--- src/rtl/framebuffer_scanout.sv ---
// Framebuffer scan-out: VGA-style timing with SCALE x SCALE pixel replication,
// a two-stage address/data pipeline and double-buffer swap control at vblank.
module framebuffer_scanout #(
    parameter int unsigned DISPLAY_WIDTH         = 100,
    parameter int unsigned DISPLAY_HEIGHT        = 100,
    parameter int unsigned SCALE                 = 4,
    parameter int unsigned FRAMEBUFFER_DATA_BITS = 16,
    parameter int unsigned FRAMEBUFFER_ADDR_BITS = $clog2(DISPLAY_WIDTH*DISPLAY_HEIGHT),
    parameter int unsigned H_FRONT               = 16,
    parameter int unsigned H_SYNC                = 96,
    parameter int unsigned H_BACK                = 48,
    parameter int unsigned V_FRONT               = 10,
    parameter int unsigned V_SYNC                = 2,
    parameter int unsigned V_BACK                = 33
) (
    input  logic                             clk,
    input  logic                             rst,
    output logic [FRAMEBUFFER_ADDR_BITS-1:0] fb_rd_addr,
    input  logic [FRAMEBUFFER_DATA_BITS-1:0] fb_rd_data,
    output logic                             fb_display_sel,
    input  logic                             frame_done,
    output logic                             frame_start,
    output logic                             hsync,
    output logic                             vsync,
    output logic                             de,
    output logic [15:0]                      rgb,
    output logic [7:0]                       dropped_frames
);
    localparam int unsigned H_VIS    = DISPLAY_WIDTH * SCALE;
    localparam int unsigned H_TOTAL  = H_VIS + H_FRONT + H_SYNC + H_BACK;
    localparam int unsigned V_VIS    = DISPLAY_HEIGHT * SCALE;
    localparam int unsigned V_TOTAL  = V_VIS + V_FRONT + V_SYNC + V_BACK;
    localparam int unsigned HW       = $clog2(H_TOTAL);
    localparam int unsigned VW       = $clog2(V_TOTAL);
    localparam int unsigned SW       = (SCALE > 1) ? $clog2(SCALE) : 1;
    localparam int unsigned AW       = FRAMEBUFFER_ADDR_BITS;
    localparam int unsigned HS_START = H_VIS + H_FRONT;
    localparam int unsigned HS_END   = HS_START + H_SYNC;
    localparam int unsigned VS_START = V_VIS + V_FRONT;
    localparam int unsigned VS_END   = VS_START + V_SYNC;

    logic [HW-1:0] h_q, h_d;
    logic [VW-1:0] v_q, v_d;
    logic [SW-1:0] csub_q, csub_d, lsub_q, lsub_d;
    logic [AW-1:0] col_q, col_d, row_base_q, row_base_d, addr_q, addr_d;
    logic          de1_q, de1_d, hs1_q, hs1_d, vs1_q, vs1_d;
    logic          de_q, de_d, hs_q, hs_d, vs_q, vs_d;
    logic [15:0]   rgb_q, rgb_d;
    logic          sel_q, sel_d, fs_q, fs_d, flag_q, flag_d;
    logic [7:0]    drop_q, drop_d;
    logic          h_wrap, v_wrap, h_vis, v_vis, vblank_start, pending;

    always_comb begin
        h_wrap       = (h_q == HW'(H_TOTAL - 1));
        v_wrap       = (v_q == VW'(V_TOTAL - 1));
        h_vis        = (h_q < HW'(H_VIS));
        v_vis        = (v_q < VW'(V_VIS));
        vblank_start = (h_q == '0) && (v_q == VW'(V_VIS));
        pending      = flag_q | frame_done;

        h_d = h_wrap ? '0 : h_q + HW'(1);
        v_d = v_q;
        if (h_wrap) v_d = v_wrap ? '0 : v_q + VW'(1);

        // Column/row tracked by sub-counters; the row base steps by DISPLAY_WIDTH.
        csub_d = csub_q;
        col_d  = col_q;
        if (h_wrap) begin
            csub_d = '0;
            col_d  = '0;
        end else if (h_vis) begin
            if (csub_q == SW'(SCALE - 1)) begin
                csub_d = '0;
                col_d  = col_q + AW'(1);
            end else begin
                csub_d = csub_q + SW'(1);
            end
        end

        lsub_d     = lsub_q;
        row_base_d = row_base_q;
        if (h_wrap) begin
            if (v_wrap) begin
                lsub_d     = '0;
                row_base_d = '0;
            end else if (v_vis) begin
                if (lsub_q == SW'(SCALE - 1)) begin
                    lsub_d     = '0;
                    row_base_d = row_base_q + AW'(DISPLAY_WIDTH);
                end else begin
                    lsub_d = lsub_q + SW'(1);
                end
            end
        end

        addr_d = (h_vis && v_vis) ? col_q + row_base_q : '0;
        de1_d  = h_vis && v_vis;
        hs1_d  = !((h_q >= HW'(HS_START)) && (h_q < HW'(HS_END)));
        vs1_d  = !((v_q >= VW'(VS_START)) && (v_q < VW'(VS_END)));

        rgb_d = de1_q ? 16'(fb_rd_data) : '0;
        de_d  = de1_q;
        hs_d  = hs1_q;
        vs_d  = vs1_q;

        flag_d = pending;
        sel_d  = sel_q;
        fs_d   = 1'b0;
        drop_d = drop_q;
        if (vblank_start) begin
            if (pending) begin
                sel_d  = ~sel_q;
                fs_d   = 1'b1;
                flag_d = 1'b0;
            end else if (drop_q != 8'hFF) begin
                drop_d = drop_q + 8'd1;
            end
        end
    end

    always_ff @(posedge clk) begin
        if (rst) begin
            h_q        <= '0;
            v_q        <= '0;
            csub_q     <= '0;
            col_q      <= '0;
            lsub_q     <= '0;
            row_base_q <= '0;
            addr_q     <= '0;
            de1_q      <= 1'b0;
            hs1_q      <= 1'b1;
            vs1_q      <= 1'b1;
            de_q       <= 1'b0;
            hs_q       <= 1'b1;
            vs_q       <= 1'b1;
            rgb_q      <= '0;
            sel_q      <= 1'b0;
            fs_q       <= 1'b0;
            flag_q     <= 1'b1;
            drop_q     <= '0;
        end else begin
            h_q        <= h_d;
            v_q        <= v_d;
            csub_q     <= csub_d;
            col_q      <= col_d;
            lsub_q     <= lsub_d;
            row_base_q <= row_base_d;
            addr_q     <= addr_d;
            de1_q      <= de1_d;
            hs1_q      <= hs1_d;
            vs1_q      <= vs1_d;
            de_q       <= de_d;
            hs_q       <= hs_d;
            vs_q       <= vs_d;
            rgb_q      <= rgb_d;
            sel_q      <= sel_d;
            fs_q       <= fs_d;
            flag_q     <= flag_d;
            drop_q     <= drop_d;
        end
    end

    assign fb_rd_addr     = addr_q;
    assign fb_display_sel = sel_q;
    assign frame_start    = fs_q;
    assign hsync          = hs_q;
    assign vsync          = vs_q;
    assign de             = de_q;
    assign rgb            = rgb_q;
    assign dropped_frames = drop_q;
endmodule

--- config.mk ---
export PLATFORM = ihp-sg13g2
export DESIGN_NAME = framebuffer_scanout
export DESIGN_NICKNAME = d
export VERILOG_FILES = /design/src/rtl/framebuffer_scanout.sv
export SDC_FILE = /design/constraint.sdc
export NUM_CORES = 1
export LEC_CHECK = 0
export BUFFER_PORTS_ARGS = -buffer_cell sg13g2_buf_2
export CAP_MARGIN = 20
export CORE_MARGIN = 18
export CORE_UTILIZATION = 35
export CTS_CLUSTER_SIZE = 5
export DETAILED_ROUTE_END_ITERATION = 10
export GPL_ROUTABILITY_DRIVEN = 0
export PLACE_DENSITY = 0.58
export SLEW_MARGIN = 20
export SYNTH_ARGS = -nofsm -noshare
export SYNTH_HDL_FRONTEND = slang
export SYNTH_SLANG_ARGS = --single-unit
--- constraint.sdc ---
create_clock -name clk -period 1.69 [get_ports clk]
set_input_delay 0.169 -clock clk [delete_from_list [all_inputs] [get_ports clk]]
set_output_delay 0.169 -clock clk [all_outputs]
set_load 0.1 [all_outputs]
After elaboration in Yosys (flattened, before gate mapping). Index checks and enable logic that the tools add are counted. Widths: inputs -> output; s select.

Add/sub/neg operators: 8. Order comparisons: 6. Equality and inequality tests: 6. Multiplexer cells: 10. Bitwise gates (word level): 6. Reductions and logical operators: 18.

Operators by type and width (number): $mux 14 (3); $eq 9x9->1 const B (2); $lt 9x9->1 const B (2); $add 14x1->14 const B (1); $add 14x14->14 (1); $add 14x7->14 const B (1); $add 10x1->10 const B (1); $eq 10x10->1 const B (1); $ge 10x9->1 const B (1); $logic_not 10->1 (1); $lt 10x10->1 const B (1); $lt 10x9->1 const B (1); $add 9x1->9 const B (1); $ge 9x9->1 const B (1); $mux 9 (1); $add 8x1->8 const B (1); $mux 2 (4); $ne 8x8->1 const B (1); $reduce_or 2->1 (4); $reduce_and 2->1 (3); $reduce_and 3->1 (2); $not 1->1 (5); $add 2x1->2 const B (2); $eq 2x2->1 const B (2); 5 further kinds (11).

Register bits: 98. Bits of input ports: 19. Output and inout port bits: 43. Word-level logic and storage cells: 72.

Depth between registers and ports, before layout. Gate-level depths: netlist of run 1.

Depth after elaboration: 4. Depth in mapped cells: 11. Mapped depth without buffers: 8.

Worst setup path after synthesis of run 1. Ideal clock, no wire load.

Kind: reg2reg. From: register h_q[4]. To: register row_base_q[13]. Setup time: 0.124 ns. Arrival: 1.651 ns. Data required time: 1.566 ns. Slack: -0.084 ns. Cell stages (with the launch flop): 10. Buffers on the path: 1. Period minus slack after synthesis: 1.774 ns. Path through: dfrbpq_1 -> buf_4 -> or4_1 -> nor3_2 -> nand4_1 -> a221oi_1 -> nand4_1 -> nor3_2 -> xnor2_1 -> nor2_1.

Word-level cells in the longest chain between the ends: 2.

Ends and longest elaborated chain: from (decl) (line 42) `logic [HW-1:0] h_q, h_d;`; from (signal assigned) (line 123) `h_q <= '0;`; from (signal assigned) (line 142) `h_q <= h_d;`; $eq 10x10->1 (line 54) `h_wrap = (h_q == HW'(H_TOTAL - 1));`; $reduce_and 3->1 (no line); to (signal assigned) (line 147) `row_base_q <= row_base_d;`; to (decl) (line 45) `logic [AW-1:0] col_q, col_d, row_base_q, row_base_d, addr_q, addr_d;`.

Every way passes these cells. A chain may end at the register's enable or synchronous reset.

Worst setup path in the final report of run 1.
From: register h_q[6]. To: register row_base_q[13].

The elaborated chain is that of the path after synthesis.

==> metrics, run 1 <==
outcome finished with violations; failing checks fanout limit; H-Tree Depth 4; pins over their fanout limit 1; CTS Sinks 96; pin count of the biggest net entering global routing 17; vias between 3000 and 4000; wire per inst approximately 20 microns; max-cap violations 0; Core Area around 0.023 sq mm; synthesized cell area 0.008350 sq mm; Non-Filler Instances 667; P&R area growth vs syn 27.36%; reg2reg setup slack 0.05 ns; kind of critical path reg2reg; Final Skew 0.01497 ns; fin. max-slew vios 0; WL Metal3 5.212 mm; Placed Instances 630; share of cells above drive strength 1 between 10 and 15%; total CTS buffers 17; global-route wire length before repair 21.04 mm; Mapped Cells roughly 480; clk slew on worst S/H paths around 0.030 ns; clock buffer depth 2; startpoint types register; drt pass-1 iters 4; largest area contributor in the netlist dfrbpq_1; relative slew slack ~90%; pre-CTS WS between 0.05 and 0.06 ns; Fin. Hold Viols 0; YS warnings 1; RSZ-0062 raised after global routing yes; Worst-Skew Late Latency just over 0.3 ns; Max Fclk just over 600 MHz; period utilization between 90% and 100%; worst hold path endpoint v_q[1]; CTS tree built; vias per cell roughly 5.0; Post-DRT Antenna Nets 0; worst hold path type in2reg; Worst EP required about 1.9 ns; Die Width 190.5 microns; HPWL after DPL 9.901 mm; top post-synthesis cells by area dfrbpq_1, xnor2_1, nor2_1; worst hold stages 2; initial antenna violation count 0; Core Util, Final 45.65%; Die ar. 0.03627 sq mm; Final Worst Setup Slack approximately 0.046 ns; RR Startpoint h_q[6]; # fillers 1375; Seq/Total Area, Yosys between 50% and 60%; Commonest cells post-synth dfrbpq_1, nor2_1, xnor2_1; Period minus WS final 1.644 ns; gr usage total under 10%; hold path start rst; Row Count 40; tapcells inserted 0; Max VDD drop around 0.0084 V; # diodes 0; Slew @ Worst Pin 0.3097 ns; IO Pins 62; CP Max Fanout 4; top-area cell type share of the netlist area 56.32%; worst reg2reg endpoint row_base_q[13]; Avg Cell Area, Syn approximately 18 sq um; Arr. time, crit path 1.82 ns; final setup violation count 0; I/O Buffers between 60 and 70; Primary FF master, synth dfrbpq_1; Pwr Density ~500 mW/mm^2; drt total wl 13.12 mm; synth unique cells 31; Hold Slack about 0.087 ns; Final #Nets between 600 and 700; clock root cell buf_8; GRT overflow 0; Leak 849.6 nW; Die H 190.5 microns; DRC errors left 0; Reg2Reg Depth 9; Metal4 WL around 110 microns; wire length on Metal2 about 7.8 mm; Initial Utilization a little over a third; Yosys reg bits 96; most frequent cell after synthesis dfrbpq_1; vias in the first global route 3405; initial DRC count around 140; Worst Setup End Kind register
## how the worst max path moves through the flow
stage           start             end  cells past startpoint
4_1_cts        h_q[0]  row_base_q[13]                      9
2_1_floorplan  h_q[4]  row_base_q[13]                      9
3_5_place_dp   h_q[4]  row_base_q[13]                      9
6_report       h_q[6]  row_base_q[13]                      9
5_1_grt        h_q[6]  row_base_q[11]                      9
3_3_place_gp   h_q[4]  row_base_q[13]                      9
## repair_timing
item	in CTS	in global routing
resized for setup	0	9
hold endpoints to repair	16	0
hold buffers	16	0
setup buffers	0	4
endpoints found under the setup margin	0	5
## layout make-up
cell class,instances,area [sq um],share of cell area (%)
clock buffers,17,749.3,7.047
inverters,20,108.9,1.024
repair buffers,114,1085,10.20
flip-flops and latches,96,4716,44.34
multi-input cells,324,3279,30.83
tie cells,96,696.7,6.552
## cell families after synthesis
group | Yosys count | synth area share (%)
mux | 1 | 0.2173
buf+inv | 56 | 4.542
simple gates | 214 | 21.77
xor+xnor | 72 | 12.52
flops | 96 | 56.32
compound gates | 37 | 4.541
other cells | 1 | 0.08692
## layout by cell type, fill, tap and decap left out, types with 4 or more instances in the layout
master         netlist  final
nand2b_1             4      4
nor3_1               9      8
a21oi_1             12     12
tiehi                1     96
or3_1                4      4
a21o_1               5      5
buf_1               34     36
o21ai_1             14     14
nand2_1             26     26
nand4_1             10     10
or2_1                8      8
buf_2                1     62
dfrbpq_1            96     89
inv_1               20     20
nor2b_1              5      5
xnor2_1             47     47
dfrbpq_2             0      7
nand3b_1             4      4
nor2_1              92     92
dlygate4sd3_1        0     16
xor2_1              25     25
nand3_1             18     18
and2_1              23     23
buf_16               0     16
## metrics by stage
step / power, mW / TNS, ns / area (sq um)
2_1_floorplan: 3.246 / -0.1521 / 9050
3_3_place_gp: 3.287 / 0 / 9573
3_5_place_dp: 3.288 / 0 / 9573
4_1_cts: 5.421 / 0 / 10580
5_1_grt: 5.534 / -0.1545 / 10630
6_report: 5.363 / 0 / 10630
## worst max-delay path, stage by stage (launching register included)
cell      delay (ns)
dfrbpq_2        0.20
or4_1           0.26
nor3_2          0.16
nand4_1         0.20
a221oi_1        0.22
nand4_1         0.15
buf_2           0.12
nor3_2          0.08
xnor2_1         0.10
nor2_1          0.04
## where the power goes
part	internal, mW	switching [mW]	total (mW)
clock network	1.42	0.658	2.08
registers	3.09	0.0103	3.10
logic	0.0591	0.124	0.183
total	4.57	0.792	5.36
## sequential cells by signal (all words and copies together), names as in the netlist, 2 cells and up
register,flops
rgb,16
h_q,10
lsub_q,2
dropped_frames,8
csub_q,2
v_q,9
row_base_q,12
fb_rd_addr,14
col_q,14
## per-layer routing
metal / track usage (%) / up-vias / share of wire [%]
Metal2: 13.72 / 1393 / 59
Metal4: 0 / 2 / 0.83
Metal5: 0 / - / 0.038
Metal1: - / 1886 / -
Metal3: 7.284 / 31 / 40
Power figures use the tool's default switching activity.
==> inputs of run 2 (changes only) <==
--- a/config.mk
+++ b/config.mk
@@ -7,12 +7,14 @@
 export LEC_CHECK = 0
 export BUFFER_PORTS_ARGS = -buffer_cell sg13g2_buf_2
 export CAP_MARGIN = 20
+export CELL_PAD_IN_SITES_DETAIL_PLACEMENT = 0
+export CELL_PAD_IN_SITES_GLOBAL_PLACEMENT = 1
 export CORE_MARGIN = 18
 export CORE_UTILIZATION = 35
 export CTS_CLUSTER_SIZE = 5
 export DETAILED_ROUTE_END_ITERATION = 10
 export GPL_ROUTABILITY_DRIVEN = 0
-export PLACE_DENSITY = 0.58
+export PLACE_DENSITY = 0.68
 export SLEW_MARGIN = 20
 export SYNTH_ARGS = -nofsm -noshare
 export SYNTH_HDL_FRONTEND = slang
==> run 2 against run 1 <==
Effect of this change: the flow still finishes with violations (fanout limit); cell area grew 0.44%; critical path depth increased by 2; first-iteration DRC count decreased by 1.5%; sequential cell count unchanged; sequential power hardly changed; hold slack worse by 0.00076 ns; final cell count is 1.0% higher; setup slack improved by 0.025 ns; register-to-register slack improved by 0.03 ns; total power shrank 0.12%; via count decreased by 1.7%; die area unchanged.
==> metrics, run 2 (synthesis results as in run 1) <==
DRC errors left 0; vias in the first global route approximately 3400; final setup violation count 0; max FFs per register 16; slowest cell on the critical path or4_1; Worst Setup End Kind register; initial DRC count 135; global-route wire length before repair between 20 and 25 mm; Cell Area, Placed 0.009587 sq mm; CTS tree built; Die ar. 0.03627 sq mm; pre-CTS WS -0.06638 ns; Core Util, Final 45.85%; H-Tree Depth 4; wire per inst 19.57 microns; P&R area growth vs syn 27.92%; Placed Instances roughly 630; Reg2Reg Depth 11; Initial Utilization 35.84%; Int Power between 4 and 5 mW; GRT overflow 0; clock buffer depth 2; Row Count 40; part of the power in registers 57.9%; vias roughly 3300; Multi-input gate area approximately 0.0033 sq mm; RSZ-0062 raised after global routing yes; most common cell after layout, fill and taps aside tiehi; combinational share of power between 3 and 4%; gr usage total approximately 5.2%; Period minus WS final 1.619 ns; max-cap violations 0; CP Max Fanout 6; HPWL after DPL slightly below 10 mm; # diodes 0; pin count of the biggest net entering global routing 17; worst-path cell chain or4_1 -> nor3_2 -> nand4_1 -> buf_1 -> buf_1 -> buf_1 -> nand2_1 -> nand2_1 -> nor2_1 -> xnor2_1 -> nor2_1; Final #Nets just under 700; period utilization between 90% and 100%; FF+latch area roughly 0.0047 sq mm; Worst EP required 1.86 ns; initial antenna violation count 0; Worst-Skew Late Latency about 0.30 ns; Fin. Hold Viols 0; drt total wl 13.19 mm; fin. max-slew vios 0; # fillers around 1400; clk slew on worst S/H paths roughly 0.030 ns; Max VDD drop about 0.0085 V; Slew @ Worst Pin approximately 0.34 ns; tapcells inserted 0; P_sw a little under 0.8 mW; Core Area 0.02330 sq mm; Max Fclk 617.6 MHz; Most common cell on crit path buf_1; Post-DRT Antenna Nets 0; pins over their fanout limit 1; Final Worst Setup Slack around 0.071 ns; worst hold stages 2; relative slew slack roughly 87%; Final Skew between 0.01 and 0.015 ns; failing checks fanout limit; Sw Ratio between 10 and 15%; share of cells above drive strength 1 between 10% and 20%; drt pass-1 iters 4; Tot Pwr roughly 5.4 mW; startpoint types register; Die H 190.5 microns; CP max stage delay about 0.24 ns; Clk pwr share roughly two fifths; setup TNS 0 ns; commonest non-fill, non-tap cells in the layout tiehi, dfrbpq_1, nor2_1; cell area after layout ~0.011 sq mm; Hold Slack about 0.086 ns; Non-Filler Instances 674; Leak 835.7 nW; worst hold path type in2reg; Pwr Density approximately 500 mW/mm^2; outcome finished with violations; Arr. time, crit path between 1.5 and 2 ns; kind of critical path reg2reg; vias per cell 4.829; CTS Sinks 96; clock root cell buf_8; I/O Buffers 61; Die Width 190.5 microns; IO Pins 62; total CTS buffers 17
## run 2: cell count changes in the layout (fill, tap and decap cells not counted), moves of 2 or more
cell / delta
dfrbpq_1: +4
dfrbpq_2: -4
buf_2: +2
buf_1: +4
## run 2: power groups by stage
stage	logic (mW)	registers, mW	clock network (mW)
after floorplan	0.0620	3.18	0
after global placement	0.164	3.13	0
after detailed placement	0.164	3.13	0
after CTS	0.184	3.10	2.14
after global routing	0.207	3.10	2.22
final	0.188	3.10	2.07
## run 2: cell type report
type	instances	share of cell area [%]
sequential	96	44.08
multi-input combinational	324	30.63
timing repair buffer	121	10.74
clock buffer	17	7.015
tie	96	6.523
inverter	20	1.019
## run 2: worst paths after layout
kind          start             to  slack, ns
max          h_q[4]  row_base_q[6]       0.07
min             rst         h_q[8]       0.09
min reg2reg   vs1_q          vsync       0.28
max reg2reg  h_q[4]  row_base_q[6]       0.07
## run 2: critical path: cells and delay by family (launching register included)
kind | cells | cell delay, ns
buf+inv | 3 | 0.30
xor+xnor | 1 | 0.10
flops | 1 | 0.20
simple gates | 7 | 0.90
## run 2: repair_timing
item	in CTS	in global routing
setup buffers	3	6
hold endpoints to repair	14	2
resized for setup	0	6
pin swaps	2	8
hold buffers	14	2
endpoints found under the setup margin	4	21
## run 2: per-layer routing
metal	vias to the layer above	global-route usage (%)	wire (microns)
Metal5	-	0	0
Metal4	0	0	110
Metal3	21	7.722	5240
Metal2	1337	13.70	7835
Metal1	1897	-	-
==> inputs of run 3 (changes only) <==
--- a/config.mk
+++ b/config.mk
@@ -5,7 +5,7 @@
 export SDC_FILE = /design/constraint.sdc
 export NUM_CORES = 1
 export LEC_CHECK = 0
-export BUFFER_PORTS_ARGS = -buffer_cell sg13g2_buf_2
+export BUFFER_PORTS_ARGS = -buffer_cell sg13g2_buf_1
 export CAP_MARGIN = 20
 export CELL_PAD_IN_SITES_DETAIL_PLACEMENT = 0
 export CELL_PAD_IN_SITES_GLOBAL_PLACEMENT = 1
==> run 3 against run 2 <==
Effect of this change: the run still ends with fanout limit unresolved; hold slack gained 0.070 ns; clock power is essentially flat; maximum frequency grew 1.6%; core utilization shrank 0.68 points; sequential power is essentially flat; clock skew shrank 0.0050 ns; die area is the same; non-clock buffer count shrank 7; global-route usage is essentially flat; largest power group unchanged.
==> metrics, run 3 (synthesis results as in run 1) <==
fin. max-slew vios 0; most common cell after layout, fill and taps aside buf_1; combinational share of power under 10%; share of cells above drive strength 1 ~4.5%; P_sw 0.7976 mW; I/O Buffers between 60 and 70; Die Width roughly 190 microns; clk slew on worst S/H paths 0.03 ns; IO Pins between 60 and 70; global-route wire length before repair 21.37 mm; Slew @ Worst Pin approximately 0.44 ns; total CTS buffers 17; Final #Nets between 600 and 700; Crit path max-delay family simple AND/OR/NAND/NOR gates; drt total wl ~13 mm; Die ar. approximately 0.036 sq mm; commonest non-fill, non-tap cells in the layout buf_1, tiehi, nor2_1; Die H ~190 microns; max-cap violations 0; tapcells inserted 0; Fin. Hold Viols 0; Non-Filler Instances between 600 and 700; Worst EP required around 1.9 ns; startpoint types register; CTS Sinks 96; failing checks fanout limit; final setup violation count 0; initial antenna violation count 0; wire per inst around 19 microns; max FFs per register 16; relative slew slack 82.51%; DRC errors left 0; clock root cell buf_8; Int Power approximately 4.6 mW; Arr. time, crit path about 1.8 ns; Placed Instances 628; pre-CTS WS between 0.04 and 0.05 ns; Post-DRT Antenna Nets 0; Max VDD drop slightly below 0.008 V; Worst-Skew Late Latency approximately 0.3 ns; Max Fclk 627.6 MHz; slowest cell on the critical path or4_1; Row Count 40; worst-path cell chain or4_1 -> nor3_2 -> nand4_1 -> a221oi_1 -> nand4_1 -> buf_2 -> buf_1 -> xnor2_1 -> nor2_1; Final Worst Setup Slack approximately 0.097 ns; RSZ-0062 raised after global routing yes; part of the power in registers between 50% and 60%; P&R area growth vs syn 26.03%; GRT overflow 0; pin count of the biggest net entering global routing 17; CTS tree built; HPWL after DPL 9.886 mm; Most common cell on crit path nand4_1; Final Skew approximately 0.0095 ns; setup TNS 0 ns; Core Area about 0.023 sq mm; pins over their fanout limit 1; worst hold path type in2reg; gr usage total a little over 5%; worst path bufs/invs 2; vias per cell 4.873; outcome finished with violations; period utilization approximately 94%; Period minus WS final around 1.6 ns; Initial Utilization approximately 36%; initial DRC count 71; Leak 843.1 nW; CP max stage delay between 0.2 and 0.25 ns; Cell Area, Placed around 0.0094 sq mm; CP Max Fanout 4; Sw Ratio 14.88%; H-Tree Depth 4; kind of critical path reg2reg; vias in the first global route ~3500; Worst Setup End Kind register; Clk pwr share 38.9%; Pwr Density a little over 500 mW/mm^2; vias ~3300; # diodes 0; drt pass-1 iters 5; cell area after layout around 0.011 sq mm; clock buffer depth 2
==> run 3: layout make-up <==
class / instances / area, sq um
fill: 1421 / 12770
sequential: 96 / 4716
multi-input combinational: 324 / 3279
timing repair buffer: 114 / 974.3
clock buffer: 17 / 749.3
tie: 96 / 696.7
inverter: 20 / 108.9
==> run 3: final timing paths <==
check | to | cells past startpoint | slack (ns) | startpoint
max | row_base_q[11] | 9 | 0.1 | h_q[6]
min | vsync | 2 | 0.16 | rst
max reg2reg | row_base_q[11] | 9 | 0.1 | h_q[6]
min reg2reg | vsync | 1 | 0.28 | vs1_q
==> run 3: worst reg2reg max path, stage by stage (launching register included) <==
cell and delay [ns]:
dfrbpq_2 0.19, or4_1 0.23, nor3_2 0.15, nand4_1 0.20, a221oi_1 0.22, nand4_1 0.15
buf_2 0.12, buf_1 0.08, xnor2_1 0.09, nor2_1 0.05
==> run 3: repair_timing <==
action,4_1_cts,5_1_grt
hold buffers,15,1
resized for setup,0,9
setup buffers,0,6
endpoints found under the hold margin,15,1
setup endpoints to repair,0,6
==> run 3: metrics by stage <==
stage | power, mW | utilization (%) | hold slack [ns]
2_1_floorplan | 3.246 | - | 0.2555
3_3_place_gp | 3.278 | 40.55 | 0.2734
3_5_place_dp | 3.280 | 40.55 | 0.2727
4_1_cts | 5.418 | 44.82 | 0.002793
5_1_grt | 5.517 | 45.17 | 0.1503
6_report | 5.360 | 45.17 | 0.1559
==> run 3: per-layer routing <==
layer,global-route usage (%),up-vias,wire length (microns)
Metal2,13.71,1330,7597
Metal5,0,-,0
Metal4,0,0,135
Metal3,7.731,28,5215
Metal1,-,1892,-
==> run 3: power by group through the flow <==
stage	Clock [mW]	Combinational, mW	Sequential (mW)
global placement	0	0.150	3.13
detailed placement	0	0.151	3.13
CTS	2.14	0.172	3.10
finish	2.08	0.173	3.10
global route	2.22	0.190	3.10
floorplan	0	0.0620	3.18
